## src/rtl/pipeline_sequencer.sv

```systemverilog
// Stall/flush sequencer for the four-register pipeline: hazard stalls, branch flushes,
// memory-wait freeze and a halt/drain sequence, with saturating debug counters.
module pipeline_sequencer #(
    parameter int unsigned DRAIN_CYCLES = 3,
    parameter int unsigned STALL_CNT_W  = 16,
    parameter int unsigned FLUSH_CNT_W  = 8
) (
    input  logic                   clk,
    input  logic                   reset,
    input  logic [3:0]             id_rn,
    input  logic [3:0]             id_rm,
    input  logic                   id_rn_used,
    input  logic                   id_rm_used,
    input  logic [3:0]             ex_rd,
    input  logic                   ex_mem_read,
    input  logic                   branch_taken_ex,
    input  logic                   mem_busy,
    input  logic                   halt_req,
    output logic                   pc_enable,
    output logic                   if_id_enable,
    output logic                   if_id_flush,
    output logic                   id_ex_enable,
    output logic                   id_ex_bubble,
    output logic                   ex_mem_enable,
    output logic                   mem_wb_enable,
    output logic                   mem_wb_bubble,
    output logic [1:0]             state_out,
    output logic                   halted,
    output logic [STALL_CNT_W-1:0] stall_cycles,
    output logic [FLUSH_CNT_W-1:0] flush_count
);

    typedef enum logic [1:0] {
        StRun     = 2'd0,
        StMemWait = 2'd1,
        StDrain   = 2'd2,
        StHalt    = 2'd3
    } state_e;

    state_e                 state_q, state_d;
    logic [3:0]             drain_cnt_q, drain_cnt_d;
    logic [STALL_CNT_W-1:0] stall_q, stall_d;
    logic [FLUSH_CNT_W-1:0] flush_q, flush_d;
    logic                   load_use;

    assign load_use = ex_mem_read &&
                      ((id_rn_used && (id_rn == ex_rd)) || (id_rm_used && (id_rm == ex_rd)));

    always_comb begin
        pc_enable     = 1'b0;
        if_id_enable  = 1'b0;
        if_id_flush   = 1'b0;
        id_ex_enable  = 1'b0;
        id_ex_bubble  = 1'b0;
        ex_mem_enable = 1'b0;
        mem_wb_enable = 1'b0;
        mem_wb_bubble = 1'b0;
        halted        = 1'b0;
        state_d       = state_q;
        drain_cnt_d   = drain_cnt_q;
        stall_d       = stall_q;
        flush_d       = flush_q;

        if (reset) begin
            if_id_flush  = 1'b1;
            id_ex_bubble = 1'b1;
            mem_wb_bubble = 1'b1;
            state_d      = StRun;
            drain_cnt_d  = 4'd0;
            stall_d      = '0;
            flush_d      = '0;
        end else begin
            unique case (state_q)
                StRun, StMemWait: begin
                    if (mem_busy) begin
                        // WB retires once while everything upstream holds
                        mem_wb_enable = 1'b1;
                        mem_wb_bubble = 1'b1;
                        state_d       = StMemWait;
                    end else begin
                        pc_enable     = 1'b1;
                        if_id_enable  = 1'b1;
                        id_ex_enable  = 1'b1;
                        ex_mem_enable = 1'b1;
                        mem_wb_enable = 1'b1;
                        if (branch_taken_ex) begin
                            if_id_flush  = 1'b1;
                            id_ex_bubble = 1'b1;
                        end else if (load_use) begin
                            pc_enable    = 1'b0;
                            if_id_enable = 1'b0;
                            id_ex_bubble = 1'b1;
                        end
                        if (halt_req) begin
                            state_d     = StDrain;
                            drain_cnt_d = 4'(DRAIN_CYCLES);
                        end else begin
                            state_d = StRun;
                        end
                    end
                end
                StDrain: begin
                    if (mem_busy) begin
                        mem_wb_enable = 1'b1;
                        mem_wb_bubble = 1'b1;
                    end else begin
                        id_ex_enable  = 1'b1;
                        id_ex_bubble  = 1'b1;
                        ex_mem_enable = 1'b1;
                        mem_wb_enable = 1'b1;
                        if (branch_taken_ex) begin
                            pc_enable   = 1'b1;
                            if_id_flush = 1'b1;
                        end
                        drain_cnt_d = drain_cnt_q - 4'd1;
                        if (drain_cnt_q == 4'd1) begin
                            state_d = StHalt;
                        end
                    end
                end
                StHalt: begin
                    halted = 1'b1;
                    if (!halt_req) begin
                        state_d = StRun;
                    end
                end
            endcase

            if (state_q != StHalt) begin
                if (!pc_enable && (stall_q != '1)) begin
                    stall_d = stall_q + STALL_CNT_W'(1);
                end
                if (if_id_flush && (flush_q != '1)) begin
                    flush_d = flush_q + FLUSH_CNT_W'(1);
                end
            end
        end
    end

    always_ff @(posedge clk) begin
        state_q     <= state_d;
        drain_cnt_q <= drain_cnt_d;
        stall_q     <= stall_d;
        flush_q     <= flush_d;
    end

    assign state_out    = state_q;
    assign stall_cycles = stall_q;
    assign flush_count  = flush_q;

endmodule

```

## config.mk

```make
export PLATFORM = asap7
export DESIGN_NAME = pipeline_sequencer
export DESIGN_NICKNAME = d
export VERILOG_FILES = /design/src/rtl/pipeline_sequencer.sv
export SDC_FILE = /design/constraint.sdc
export NUM_CORES = 1
export LEC_CHECK = 0
export BUFFER_PORTS_ARGS = -buffer_cell BUFx3_ASAP7_75t_R
export CELL_PAD_IN_SITES_DETAIL_PLACEMENT = 1
export CELL_PAD_IN_SITES_GLOBAL_PLACEMENT = 1
export CORE_MARGIN = 0.75
export CORE_UTILIZATION = 39
export CORNER = TC
export DETAILED_ROUTE_END_ITERATION = 16
export GPL_TIMING_DRIVEN = 0
export PLACE_DENSITY_LB_ADDON = 0.05
export SYNTH_ARGS = -nofsm -noshare
export SYNTH_HDL_FRONTEND = slang
export SYNTH_SLANG_ARGS = --single-unit
```

## constraint.sdc

```tcl
# times in ps, capacitances in fF
create_clock -name clk -period 390 [get_ports clk]
set_input_delay 39 -clock clk [delete_from_list [all_inputs] [get_ports clk]]
set_output_delay 39 -clock clk [all_outputs]
set_load 2 [all_outputs]
```

# Yosys cells after proc, flatten, opt, wreduce, memory -nomap -nowiden
# Cells that the tools add are included.
# Widths: inputs -> output; s select.
word_totals:
  reg_bits: 30
  in_bits: 20
  out_inout_bits: 35
  elab_cells: 74
op_classes:
  n_addsub: 3
  n_eq_ne: 14
  mux: 38
  n_reduce_logical: 15
ops:
  columns: ["cell", "count"]
  rows:
  - ["$mux 1", 26]
  - ["$add 16x1->16 const B", 1]
  - ["$ne 16x16->1 const B", 1]
  - ["$mux 4", 3]
  - ["$ne 2x2->1 const B", 6]
  - ["$mux 2", 5]
  - ["$add 8x1->8 const B", 1]
  - ["$eq 4x4->1", 2]
  - ["$ne 8x8->1 const B", 1]
  - ["$pmux 4 s2", 1]
  - ["$pmux 2 s3", 1]
  - ["$logic_and 1x1->1", 5]
  - ["$eq 2x2->1 const B", 2]
  - ["$eq 4x1->1 const B", 1]
  - ["$pmux 1 s2", 2]
  - ["$reduce_and 2->1", 2]
  - ["$reduce_and 4->1", 1]
  - ["$sub 4x1->4 const B", 1]
  - ["$reduce_and 3->1", 1]
  - ["$reduce_or 3->1", 1]
  - ["$eq 2x1->1 const B", 1]
  - ["$logic_not 2->1", 1]
  - ["$reduce_bool 2->1", 1]
  - ["$reduce_or 2->1", 1]
  - ["other kinds (2)", 2]

# Longest topological paths before layout
# Gate-level depths: netlist (run 1).
logic_depth:
  word_depth: 12
  mapped_depth: 7
  ltp_nobuf: 5

# Least setup slack after synthesis (run 1)
# No wires, ideal clock.
synth_timing:
  path_type: "reg-to-reg"
  from: "register stall_q[5], in the netlist stall_cycles[5]"
  to: "register stall_q[8], in the netlist stall_cycles[8]"
  setup_time_ps: 20.2
  arrival_ps: 263.7
  t_required_ps: 369.8
  path_slack_ps: 106.2
  stages_incl_launch_ff: 7
  n_path_buf: 1
  synth_period_minus_slack_ps: 283.8
  cell_sequence: "DFFHQNx1 -> OR4x2 -> OR4x1 -> BUFx6f -> OA211x2 -> NAND2x2 -> AND3x2"
synth_between:
  elab_chain_cells: 3
  word_cells_on_any_way: 4
  classes_between: "add/sub (1); eq/ne (1); reduce/logical (2)"
synth_rtl:
  columns: ["element", "line_no", "rtl"]
  rows:
  - ["from (decl)", "42", "logic [STALL_CNT_W-1:0] stall_q, stall_d;"]
  - ["from (signal assigned)", "143", "stall_q <= stall_d;"]
  - ["branches (longest 3 deep; another with $add 16x1->16)", null, null]
# Several ways; the timed one is not identified.
# A chain may end at the register's enable or synchronous reset.

# Worst setup path after layout (run 1)
# Same ends and word-level chain as after synthesis.

==> impl_summary.md, run 1 <==
Global route
Entering global routing, the biggest net connects 11 pins. Across every metal layer, demand over resource in global routing totals 0.0790. The first global-routing pass estimated 1.01 mm of wire. The total grt overflow is 0. The via count of the first global-routing pass is 2,187.

Die
For this configuration, the core starts out at a cell density of 0.399. The x dimension of the die is between 10 and 15 µm. The die covers between 100 and 150 µm². In this run the vertical extent of the chip is ~10 µm. The cell row count is 31.

55 I/O pins were placed. The core area is 71.0 µm².

Drt
Wires add up to approximately 640 µm. Using the TritonRoute via totals, the vias-per-cell ratio works out to approximately 6.4. The detailed router placed between 2,000 and 2,500 vias in this run. After detailed routing, the average wire length per cell comes to about 1.8 µm. After the first detailed-routing iteration, the DRC count stood at 70. The number of antenna-violating nets in the routed design is 0.

In the routed design, unresolved DRC markers number 0. The first-pass iteration count of the detailed router is 3.

CTS
The maximum clock insertion buffer count is 2. The clock transition at the register clock pins on the worst setup and hold paths after CTS is around 31 ps. The cell at the root of the clock tree is BUFx2_ASAP7_75t_R.

The H-tree was split into 2 levels. The CTS tree is built. Clock tree synthesis found a total of 30 sinks. The total of cells resized after clock tree synthesis is 0.

The number of hold-repair buffers added at the cts stage is 0. The number of clock buffers added by TritonCTS is 5. The insertion delay of the later-clocked pin in the worst-skew pair is 51 ps. Post-CTS timing repair inserted 0 buffers for setup.

Power
The overall power of the completed layout is between 0.2 and 0.25 mW. VDD sags by at most approximately 1.2 mV. The power density over cell area is between 5000 and 6000 nW/µm². The reported leakage power is between 30 and 40 nW.

Setup path
STA puts the critical path data required time at between 400 and 500 ps. The sort of element at the end of the critical path is a flip-flop. The largest fanout of any net on the critical path is 10. The arrival time at the worst endpoint is roughly 340 ps. The category of the critical setup timing path is reg -> reg. STA classifies the critical path startpoint as a flip-flop.

Cells and area
With fillers left out, the area of the finished cells amounts to ~36 µm². The number of nets in the layout is approximately 320. The top cell types in the final layout, fill and taps aside, are BUFx3_ASAP7_75t_R, INVx1_ASAP7_75t_R, DFFHQNx1_ASAP7_75t_R. Fill cells in the final layout number between 500 and 600. The library cell used most frequently in the layout, excluding fill and tap cells, is BUFx3_ASAP7_75t_R.

The utilization after layout is 0.500. The final standard cell count with taps included and fillers excluded is 360. The number of antenna diodes in the final layout is 0. The share of layout cells above drive strength 1 is 0.453.

The layout-stage area growth over the synthesis result is 25.4%.

STA
The max-slew headroom at the worst pin is 0.761. The fraction of the cycle the final worst path needs is 0.774. Based on the critical path, the design can be clocked at up to roughly 3.3 GHz. The tightest hold path in the finished design has a slack of between 8 and 9 ps.

The routed design could run at a clock period as short as 302 ps. At the pin with the least slew margin, the transition time is roughly 76 ps. The count of final hold-check violations came to 0. Setup repair after global routing left no endpoint under its margin. Clock skew on the completed layout was measured at between 3 and 4 ps. Setup violations remaining at the end of the flow were counted as 0.

Setup slack closes at 88.1 ps. The setup TNS after final layout is 0 ps. The final number of max-transition violations was 0.

Logic synthesis
The netlist uses 32 different library cells. The combinational family with the most area after synthesis is simple AND/OR/NAND/NOR gates. The share of synthesized area in the top cell type comes to 0.309. Of the total synthesized cell area, the portion taken by AND, OR, NAND and NOR gates is 0.274. Counting every net in the synthesized netlist gives ~260. After synthesis the cells add up to about 28 µm². The register area share after synthesis is 0.309. Of the total synthesized cell area, the portion taken by full adders, half adders and majority gates is 0. Sorting the synthesized cells by area gives the leading types as DFFHQNx1_ASAP7_75t_R, OA211x2_ASAP7_75t_R, AO21x1_ASAP7_75t_R. The total of flip-flops plus latches after synthesis is 30. The average instance in the mapped netlist occupies between 0.1 and 0.15 µm². After technology mapping, the gate count stands at approximately 240. Summed over all instances, the cell type with the most area after synthesis is DFFHQNx1_ASAP7_75t_R. The post-synthesis compound-gate area fraction was 0.251. The yosys synthesis warning count is 1. The parity-gate share of the synthesized area counting xor and xnor cells is 0.0680.

Run status
The run finished with clean final reports.

Place
Once detailed placement completed, the half-perimeter wirelength came to approximately 500 µm. Before CTS, the worst setup slack after placement is 91.7 ps. Port buffering added 53 buffers. The routability-driven placement congestion ratio is approximately 0.54.

Summing all placed instances gives a cell area of ~35 µm². The cell count after placement is 352.

Hold path
The worst hold path belongs to the class in -> reg.

Flow run
The count of maximum capacitance violations is 0.
-- worst paths after layout --
check | cells after the start | endpoint | slack (ps) | from
max | 6 | stall_cycles[8]$_SDFFE_PP0P_ | 88 | stall_cycles[5]$_SDFFE_PP0P_
min | 2 | flush_count[0]$_SDFFE_PP0P_ | 9 | reset
max reg2reg | 6 | stall_cycles[8]$_SDFFE_PP0P_ | 88 | stall_cycles[5]$_SDFFE_PP0P_
min reg2reg | 1 | flush_count[0]$_SDFFE_PP0P_ | 67 | flush_count[0]$_SDFFE_PP0P_
-- worst max-delay path: stages (launching register included) --
cell	delay, ps
DFFHQNx1_ASAP7_75t_R	68
OR4x2_ASAP7_75t_R	60
OR4x1_ASAP7_75t_R	51
BUFx6f_ASAP7_75t_R	28
OA211x2_ASAP7_75t_R	38
NAND2x2_ASAP7_75t_R	15
AND3x2_ASAP7_75t_R	28
-- flip-flops by register name (all words and copies together) (netlist names) --
register	count
flush_count	8
state_out	2
drain_cnt_q	4
stall_cycles	16
-- kinds of logic after synthesis --
| group | Yosys count |
|---|---|
| AND/OR/NAND/NOR | 83 |
| AO/OA/AOI/OAI | 64 |
| buffers and inverters | 48 |
| XOR/XNOR | 12 |
| flip-flops | 30 |
-- routing by layer --
layer / GRT usage / routed length (µm)
M4: 0.0351 / 56
M2: 0.179 / 273
M5: 0.0226 / 21
M6: 0 / 0
M7: 0 / 0
M3: 0.149 / 293
-- synth_stat cells --
library cell,n
XOR2x2_ASAP7_75t_R,2
AO221x1_ASAP7_75t_R,2
NAND2x2_ASAP7_75t_R,1
OAI21x1_ASAP7_75t_R,2
NOR2x1_ASAP7_75t_R,12
OR2x2_ASAP7_75t_R,1
OR3x1_ASAP7_75t_R,7
AOI211x1_ASAP7_75t_R,3
XNOR2x2_ASAP7_75t_R,10
DFFHQNx1_ASAP7_75t_R,30
AOI21x1_ASAP7_75t_R,2
AOI22x1_ASAP7_75t_R,1
AO22x1_ASAP7_75t_R,1
AO31x2_ASAP7_75t_R,1
AND2x2_ASAP7_75t_R,10
BUFx12f_ASAP7_75t_R,1
NAND2x1_ASAP7_75t_R,15
AND5x1_ASAP7_75t_R,1
OA211x2_ASAP7_75t_R,20
OR4x2_ASAP7_75t_R,1
OA21x2_ASAP7_75t_R,13
AND3x1_ASAP7_75t_R,16
OR5x1_ASAP7_75t_R,3
INVx1_ASAP7_75t_R,35
OR4x1_ASAP7_75t_R,6
BUFx3_ASAP7_75t_R,1
AND4x1_ASAP7_75t_R,7
BUFx2_ASAP7_75t_R,10
AO21x1_ASAP7_75t_R,19
NOR3x1_ASAP7_75t_R,1
AND3x2_ASAP7_75t_R,2
BUFx6f_ASAP7_75t_R,1
-- report_power, final --
part / internal (mW) / switching [mW] / leakage [nW]
registers: 0.0936 / 0.00271 / 6.62
logic: 0.0228 / 0.0203 / 27.2
clock network: 0.0309 / 0.0327 / 0.853
total: 0.147 / 0.0557 / 34.6
-- area by class of cell --
class | instances | area [µm²] | share of cell area
plain buffers | 13 | 1.22 | 0.0345
well taps | 62 | 1.81 | 0.0509
repair buffers | 53 | 4.64 | 0.131
flip-flops and latches | 30 | 8.75 | 0.246
clock buffers | 8 | 0.758 | 0.0214
multi-input cells | 159 | 16.8 | 0.473
inverters | 35 | 1.53 | 0.0431
Power figures use the tool's default switching activity.
==> inputs of run 2 (changes only) <==
==> constraint.sdc (replaced) <==
# times in ps, capacitances in fF
create_clock -name clk -period 293 [get_ports clk]
set_input_delay 29.3 -clock clk [delete_from_list [all_inputs] [get_ports clk]]
set_output_delay 29.3 -clock clk [all_outputs]
set_load 2 [all_outputs]
==> impl_summary.md, run 2 (same netlist as run 1, synthesis figures left out) <==
Global route
The via count of the first global-routing pass is 2,205 (was 2,187). The global-route usage over all layers was 0.0801 (was 0.0790). The total grt overflow came to 0 (unchanged). The wire length of the first global-routing pass is 1.02 mm (was 1.01 mm). The maximum number of pins on one net before global-route repair came to 11 (unchanged).

Power
The power density over cell area is 7460 nW/µm² (was 5720 nW/µm²). The reported leakage power came to 36.6 nW (was 34.6 nW). The worst-case vdd ir drop is 1.65 mV (was 1.24 mV).

STA
The final setup skew is 3.89 ps (was 3.88 ps). The final count of negative-setup-slack endpoints came to 0 (unchanged). The clock period minus worst slack came to 290 ps (was 302 ps). The count of final hold-check violations was 0 (unchanged).

The fraction of the cycle the final worst path needs was 0.988 (was 0.774). The slew at the pin with the worst max-slew slack was 77.3 ps (was 76.4 ps). The least setup slack across all paths after layout was 3.42 ps (was 88.1 ps). The timing-limited maximum frequency is 3.45 GHz (was 3.31 GHz). The final number of max-transition violations is 0 (unchanged). The max-slew headroom at the worst pin is 0.758 (was 0.761).

Run status
Run status: finished clean (unchanged).

Drt
The first-pass iteration count of the detailed router was 3 (unchanged). The violation count after the first detailed-routing iteration is 61 (was 70). The total wire length is 660 µm (was 644 µm). The overall via count from detail_route is 2,349 (was 2,301). The mean number of vias per cell is 6.35 (was 6.39).

The total DRC errors in the routed layout is 0 (unchanged). The routed length per placed instance came to 1.78 µm (was 1.79 µm). The number of antenna-violating nets in the routed design is 0 (unchanged).

Die
The vertical die dimension is 10.0 µm (unchanged). The core area is 71.0 µm² (unchanged). The starting density of the core is 0.399 (unchanged). The area of the die is 100 µm² (unchanged).

The cell row count was 31 (unchanged). The number of top-level design ports is 55 (unchanged). The x dimension of the die is 10.0 µm (unchanged).

Flow run
The count of maximum capacitance violations was 0 (unchanged).

Place
The routability-driven placement congestion ratio is 0.538 (unchanged). The cell count after placement came to 352 (unchanged). The total of buffers placed on input and output ports came to 53 (unchanged). The worst setup slack before clock tree synthesis is -5.32 ps (was 91.7 ps).

The total half-perimeter wirelength after legalization and detailed placement is 500 µm (unchanged).

Setup path
The category of the critical setup timing path was reg -> reg (unchanged). The sort of element at the end of the critical path is a flip-flop (unchanged). The required time of the critical path came to 335 ps (was 429 ps). The arrival time at the worst endpoint is 332 ps (was 341 ps). The largest fanout of any net on the critical path is 10 (unchanged). The launching element type of the critical path is a flip-flop (unchanged).

Hold path
The class of the most critical hold timing path was in -> reg (unchanged).

Cells and area
The antenna diode count was 0 (unchanged). The share of layout cells above drive strength 1 is 0.474 (was 0.453). The layout-stage area growth over the synthesis result is 28.7% (was 25.4%). The leading cell type in the layout, fill and taps excluded was BUFx3_ASAP7_75t_R (unchanged). The final standard cell count with taps included and fillers excluded is 370 (was 360). The number of flip-flops in the largest register is 16 (unchanged). The number of nets in the layout is 327 (was 317). Most frequent cells in the layout: BUFx3_ASAP7_75t_R, INVx1_ASAP7_75t_R, DFFHQNx1_ASAP7_75t_R (unchanged).

CTS
The maximum clock insertion buffer count is 2 (unchanged). The number of sinks on the clock net is 30 (unchanged). The maximum level of the CTS H-tree is 2 (unchanged). The clock transition at the register clock pins on the worst setup and hold paths after CTS is 31 ps (about the same). The CTS tree is built (unchanged). The number of buffers created by CTS came to 5 (unchanged).

The cell at the root of the clock tree is BUFx2_ASAP7_75t_R (unchanged). The insertion delay of the later-clocked pin in the worst-skew pair was 50 ps (was 51 ps).
[run 2: path summary, 6_finish.rpt]
kind | from | to | slack (ps) | cells after the start
setup / recovery | stall_cycles[10]$_SDFFE_PP0P_ | stall_cycles[8]$_SDFFE_PP0P_ | 3 | 6
hold / removal | reset | flush_count[0]$_SDFFE_PP0P_ | 15 | 3
setup reg to reg | stall_cycles[10]$_SDFFE_PP0P_ | stall_cycles[8]$_SDFFE_PP0P_ | 3 | 6
hold reg to reg | flush_count[0]$_SDFFE_PP0P_ | flush_count[0]$_SDFFE_PP0P_ | 67 | 1
[run 2: critical path: stages, from the launching register on]
cell                  delay, ps
DFFHQNx1_ASAP7_75t_R         66
OR4x1_ASAP7_75t_R            52
OR4x1_ASAP7_75t_R            52
BUFx6f_ASAP7_75t_R           27
OA211x2_ASAP7_75t_R          38
NAND2x2_ASAP7_75t_R          15
AND3x2_ASAP7_75t_R           28
[run 2: power breakdown]
group | internal [mW] | leakage, nW | total, mW | switching, mW
Clock | 0.0411 | 0.853 | 0.0845 | 0.0434
Sequential | 0.125 | 6.62 | 0.128 | 0.00345
Combinational | 0.0313 | 29.1 | 0.0591 | 0.0277
[run 2: metrics by stage]
stage	area [µm²]	power [mW]	TNS (ps)	hold slack, ps	util
2_1_floorplan	28.3	0.174	0	53.5	-
3_3_place_gp	34.7	0.191	-14.7	59.0	0.490
3_5_place_dp	34.7	0.191	-14.0	59.0	0.490
4_1_cts	35.8	0.272	0	14.8	0.505
5_1_grt	36.4	0.278	-1.82	14.7	0.513
6_report	36.4	0.272	0	15.2	0.513
[run 2: layout make-up]
cell class,count,area [µm²]
Buffer,13,1.22
Clock buffer,8,0.758
Fill cell,550,34.5
Inverter,35,1.53
Multi-Input combinational cell,159,16.9
Sequential cell,30,8.75
Tap cell,62,1.81
Timing Repair Buffer,63,5.50
[run 2: timing repair]
action,4_1_cts,5_1_grt
setup buffers,3,6
gates resized for setup,0,1
endpoints found under the setup margin,4,8
pin swaps,2,1
hold endpoints to repair,2,0
hold buffers,1,0
[run 2: per-layer routing]
metal	GRT usage	routed length [µm]	vias to the layer above
M3	0.153	306	114
M5	0.0217	19	0
M2	0.181	276	1247
M1	-	-	962
M6	0	0	0
M7	0	0	-
M4	0.0351	57	26
==> inputs of run 3 (changes only) <==
--- a/config.mk
+++ b/config.mk
@@ -8,9 +8,10 @@
 export BUFFER_PORTS_ARGS = -buffer_cell BUFx3_ASAP7_75t_R
 export CELL_PAD_IN_SITES_DETAIL_PLACEMENT = 1
 export CELL_PAD_IN_SITES_GLOBAL_PLACEMENT = 1
-export CORE_MARGIN = 0.75
-export CORE_UTILIZATION = 39
+export CORE_MARGIN = 2
+export CORE_UTILIZATION = 38
 export CORNER = TC
+export CTS_CLUSTER_DIAMETER = 50
 export DETAILED_ROUTE_END_ITERATION = 16
 export GPL_TIMING_DRIVEN = 0
 export PLACE_DENSITY_LB_ADDON = 0.05
==> impl_summary.md, run 3 (same netlist as run 1, synthesis figures left out) <==
STA
The fraction of the cycle the final worst path needs was 0.983 (was 0.988). The tightest hold margin was 14.7 ps (was 15.2 ps). The final count of negative-setup-slack endpoints is 0 (unchanged).

The timing-limited maximum frequency is 3.47 GHz (was 3.45 GHz). The max-slew headroom at the worst pin is 0.768 (was 0.758). The clock period minus worst slack is 288 ps (was 290 ps). Setup repair after global routing left no endpoint under its margin. The final number of max-transition violations is 0 (unchanged).

The slew at the pin with the worst max-slew slack is 74.2 ps (was 77.3 ps). The final setup skew was 4.77 ps (was 3.89 ps). The least setup slack across all paths after layout is 5.13 ps (was 3.42 ps).

The count of final hold-check violations is 0 (unchanged).

Cells and area
The number of flip-flops in the largest register was 16 (unchanged). The antenna diode count is 0 (unchanged). Most frequent cells in the layout: BUFx3_ASAP7_75t_R, INVx1_ASAP7_75t_R, DFFHQNx1_ASAP7_75t_R (unchanged). The number of inserted filler cells in the final layout was 558 (was 550). The layout-stage area growth over the synthesis result is 29.6% (was 28.7%). The utilization after layout is 0.514 (was 0.513). The area of combinational cells with multiple inputs is 16.9 µm² (unchanged). The number of nets in the layout is 329 (was 327). The share of layout cells above drive strength 1 is 0.477 (was 0.474). The combined flip-flop and latch cell area came to 8.75 µm² (unchanged). The leading cell type in the layout, fill and taps excluded was BUFx3_ASAP7_75t_R (unchanged). The area of all placed cells without fillers is 36.7 µm² (was 36.4 µm²).

Setup path
The critical path depth in cells is 6 (unchanged). The cell depth of the worst flop-to-flop path came to 6 (unchanged). CP cell instances: OR4x2 -> OR4x1 -> BUFx6f -> OA211x2 -> NAND2x2 -> AND3x2 (was OR4x1 -> OR4x1 -> BUFx6f -> OA211x2 -> NAND2x2 -> AND3x2). The critical path buffer and inverter count is 1 (unchanged).

The launching element type of the critical path is a flip-flop (unchanged). The kind of cell adding the most delay to the critical path was simple AND/OR/NAND/NOR gates (unchanged). The arrival time at the worst endpoint is 327 ps (was 332 ps). The required time of the critical path is 333 ps (was 335 ps). The sort of element at the end of the critical path is a flip-flop (unchanged).

The category of the critical setup timing path is reg -> reg (unchanged). The largest stage delay on the critical path came to 59 ps (was 66 ps). The largest fanout of any net on the critical path is 10 (unchanged).

The slowest cell on the critical path is DFFHQNx1_ASAP7_75t_R (unchanged).

Global route
The maximum number of pins on one net before global-route repair was 11 (unchanged). The wire length of the first global-routing pass is 1.16 mm (was 1.02 mm). The total grt overflow is 0 (unchanged). The global-route usage over all layers is 0.0548 (was 0.0801).

The via count of the first global-routing pass is 2,327 (was 2,205).

Power
The switching power is 0.0781 mW (was 0.0745 mW). The clock network power share is 0.333 (was 0.311). The net switching fraction of the power is 0.277 (was 0.274).

The design internal power is 0.204 mW (was 0.197 mW). The reported leakage power is 37.0 nW (was 36.6 nW). The power density over cell area is 7690 nW/µm² (was 7460 nW/µm²). The worst-case vdd ir drop is 1.84 mV (was 1.65 mV). The overall power of the completed layout is 0.282 mW (was 0.272 mW). The sequential group share of total power is 0.454 (was 0.472). The portion of total power attributed to combinational logic is 0.213 (was 0.217).

CTS
The CTS tree was built (unchanged). The cell at the root of the clock tree is BUFx2_ASAP7_75t_R (unchanged). The insertion delay of the later-clocked pin in the worst-skew pair is 52 ps (was 50 ps).

The clock transition at the register clock pins on the worst setup and hold paths after CTS is 33 ps (was 31 ps). The number of sinks on the clock net is 30 (unchanged). The maximum clock insertion buffer count was 2 (unchanged). The maximum level of the CTS H-tree is 2 (unchanged).

The number of buffers created by CTS is 5 (unchanged).

Run status
Run status: finished clean (unchanged).

Drt
The number of antenna-violating nets in the routed design is 0 (unchanged). The routed length on M4 came to 72 µm (was 57 µm). The violation count after the first detailed-routing iteration is 72 (was 61).

The top layer used by detailed routing was M5 (unchanged). The routed wire length on M3 is 337 µm (was 306 µm). The total DRC errors in the routed layout is 0 (unchanged). The total wire length is 725 µm (was 660 µm). The routed length per placed instance was 1.95 µm (was 1.78 µm). The M2 routed wirelength after detailed routing was 290 µm (was 276 µm). The mean number of vias per cell is 6.34 (was 6.35). The first-pass iteration count of the detailed router is 4 (was 3). The overall via count from detail_route is 2,360 (was 2,349).

Place
The total of buffers placed on input and output ports came to 53 (unchanged). The instance area after placement is 34.7 µm² (unchanged). The total half-perimeter wirelength after legalization and detailed placement is 570 µm (was 500 µm). The routability-driven placement congestion ratio is 0.550 (was 0.538). The worst setup slack before clock tree synthesis is -8.01 ps (was -5.32 ps).

Hold path
The cell count of the worst hold path is 3 (unchanged). The class of the most critical hold timing path is in -> reg (unchanged).

Die
The core area came to 71.4 µm² (was 71.0 µm²). The number of top-level design ports came to 55 (unchanged). The starting density of the core is 0.396 (was 0.399). The cell row count is 31 (unchanged).

The vertical die dimension was 12.6 µm (was 10.0 µm). The x dimension of the die was 12.6 µm (was 10.0 µm). The area of the die is 159 µm² (was 100 µm²).

Flow run
The count of maximum capacitance violations is 0 (unchanged).
[run 3: cell count changes in the layout (fill, tap and decap cells not counted)]
cell,before,now
BUFx3_ASAP7_75t_R,63,65
BUFx10_ASAP7_75t_R,1,2
BUFx2_ASAP7_75t_R,17,16
BUFx4f_ASAP7_75t_R,1,0
INVx3_ASAP7_75t_R,0,1
[run 3: final timing paths]
check,from,to,slack [ps]
worst max-delay path,stall_cycles[6]$_SDFFE_PP0P_,stall_cycles[8]$_SDFFE_PP0P_,5
worst min register to register,flush_count[0]$_SDFFE_PP0P_,flush_count[0]$_SDFFE_PP0P_,66
worst min-delay path,reset,flush_count[0]$_SDFFE_PP0P_,15
worst max register to register,stall_cycles[6]$_SDFFE_PP0P_,stall_cycles[8]$_SDFFE_PP0P_,5
[run 3: power groups by stage]
stage	sequential [mW]	clock (mW)	combinational [mW]
after global routing	0.128	0.0984	0.0631
final	0.128	0.0938	0.0601
after CTS	0.128	0.0949	0.0584
after detailed placement	0.134	0	0.0580
after floorplan	0.133	0	0.0406
after global placement	0.133	0	0.0577
[run 3: timing repair]
| action | 4_1_cts | 5_1_grt |
|---|---|---|
| cloned | 0 | 0 |
| pin swaps | 1 | 2 |
| setup endpoints to repair | 4 | 4 |
| setup buffers | 5 | 6 |
| hold endpoints to repair | 2 | 0 |
| resized for setup | 0 | 1 |
| hold buffers | 1 | 0 |
[run 3: tightest hold or removal path, cell delays in order]
cell and delay [ps]:
BUFx2_ASAP7_75t_R 13, BUFx2_ASAP7_75t_R 27, AOI211x1_ASAP7_75t_R 13
[run 3: per-layer routing]
metal | track usage | vias up
M7 | 0 | -
M6 | 0 | 0
M5 | 0.0146 | 0
M4 | 0.0333 | 34
M3 | 0.106 | 86
M2 | 0.113 | 1274
M1 | - | 966
[run 3: stage by stage]
stage,cells,TNS (ps)
4_1_cts,366,0
6_report,372,0
3_3_place_gp,352,-20.3
5_1_grt,372,0
3_5_place_dp,352,-19.5
2_1_floorplan,237,0
[run 3: layout make-up]
class / count / area share
multi-input combinational: 159 / 0.459
sequential: 30 / 0.238
timing repair buffer: 65 / 0.155
tap: 62 / 0.0493
inverter: 35 / 0.0417
buffer: 13 / 0.0334
clock buffer: 7 / 0.0211
clock inverter: 1 / 0.00199
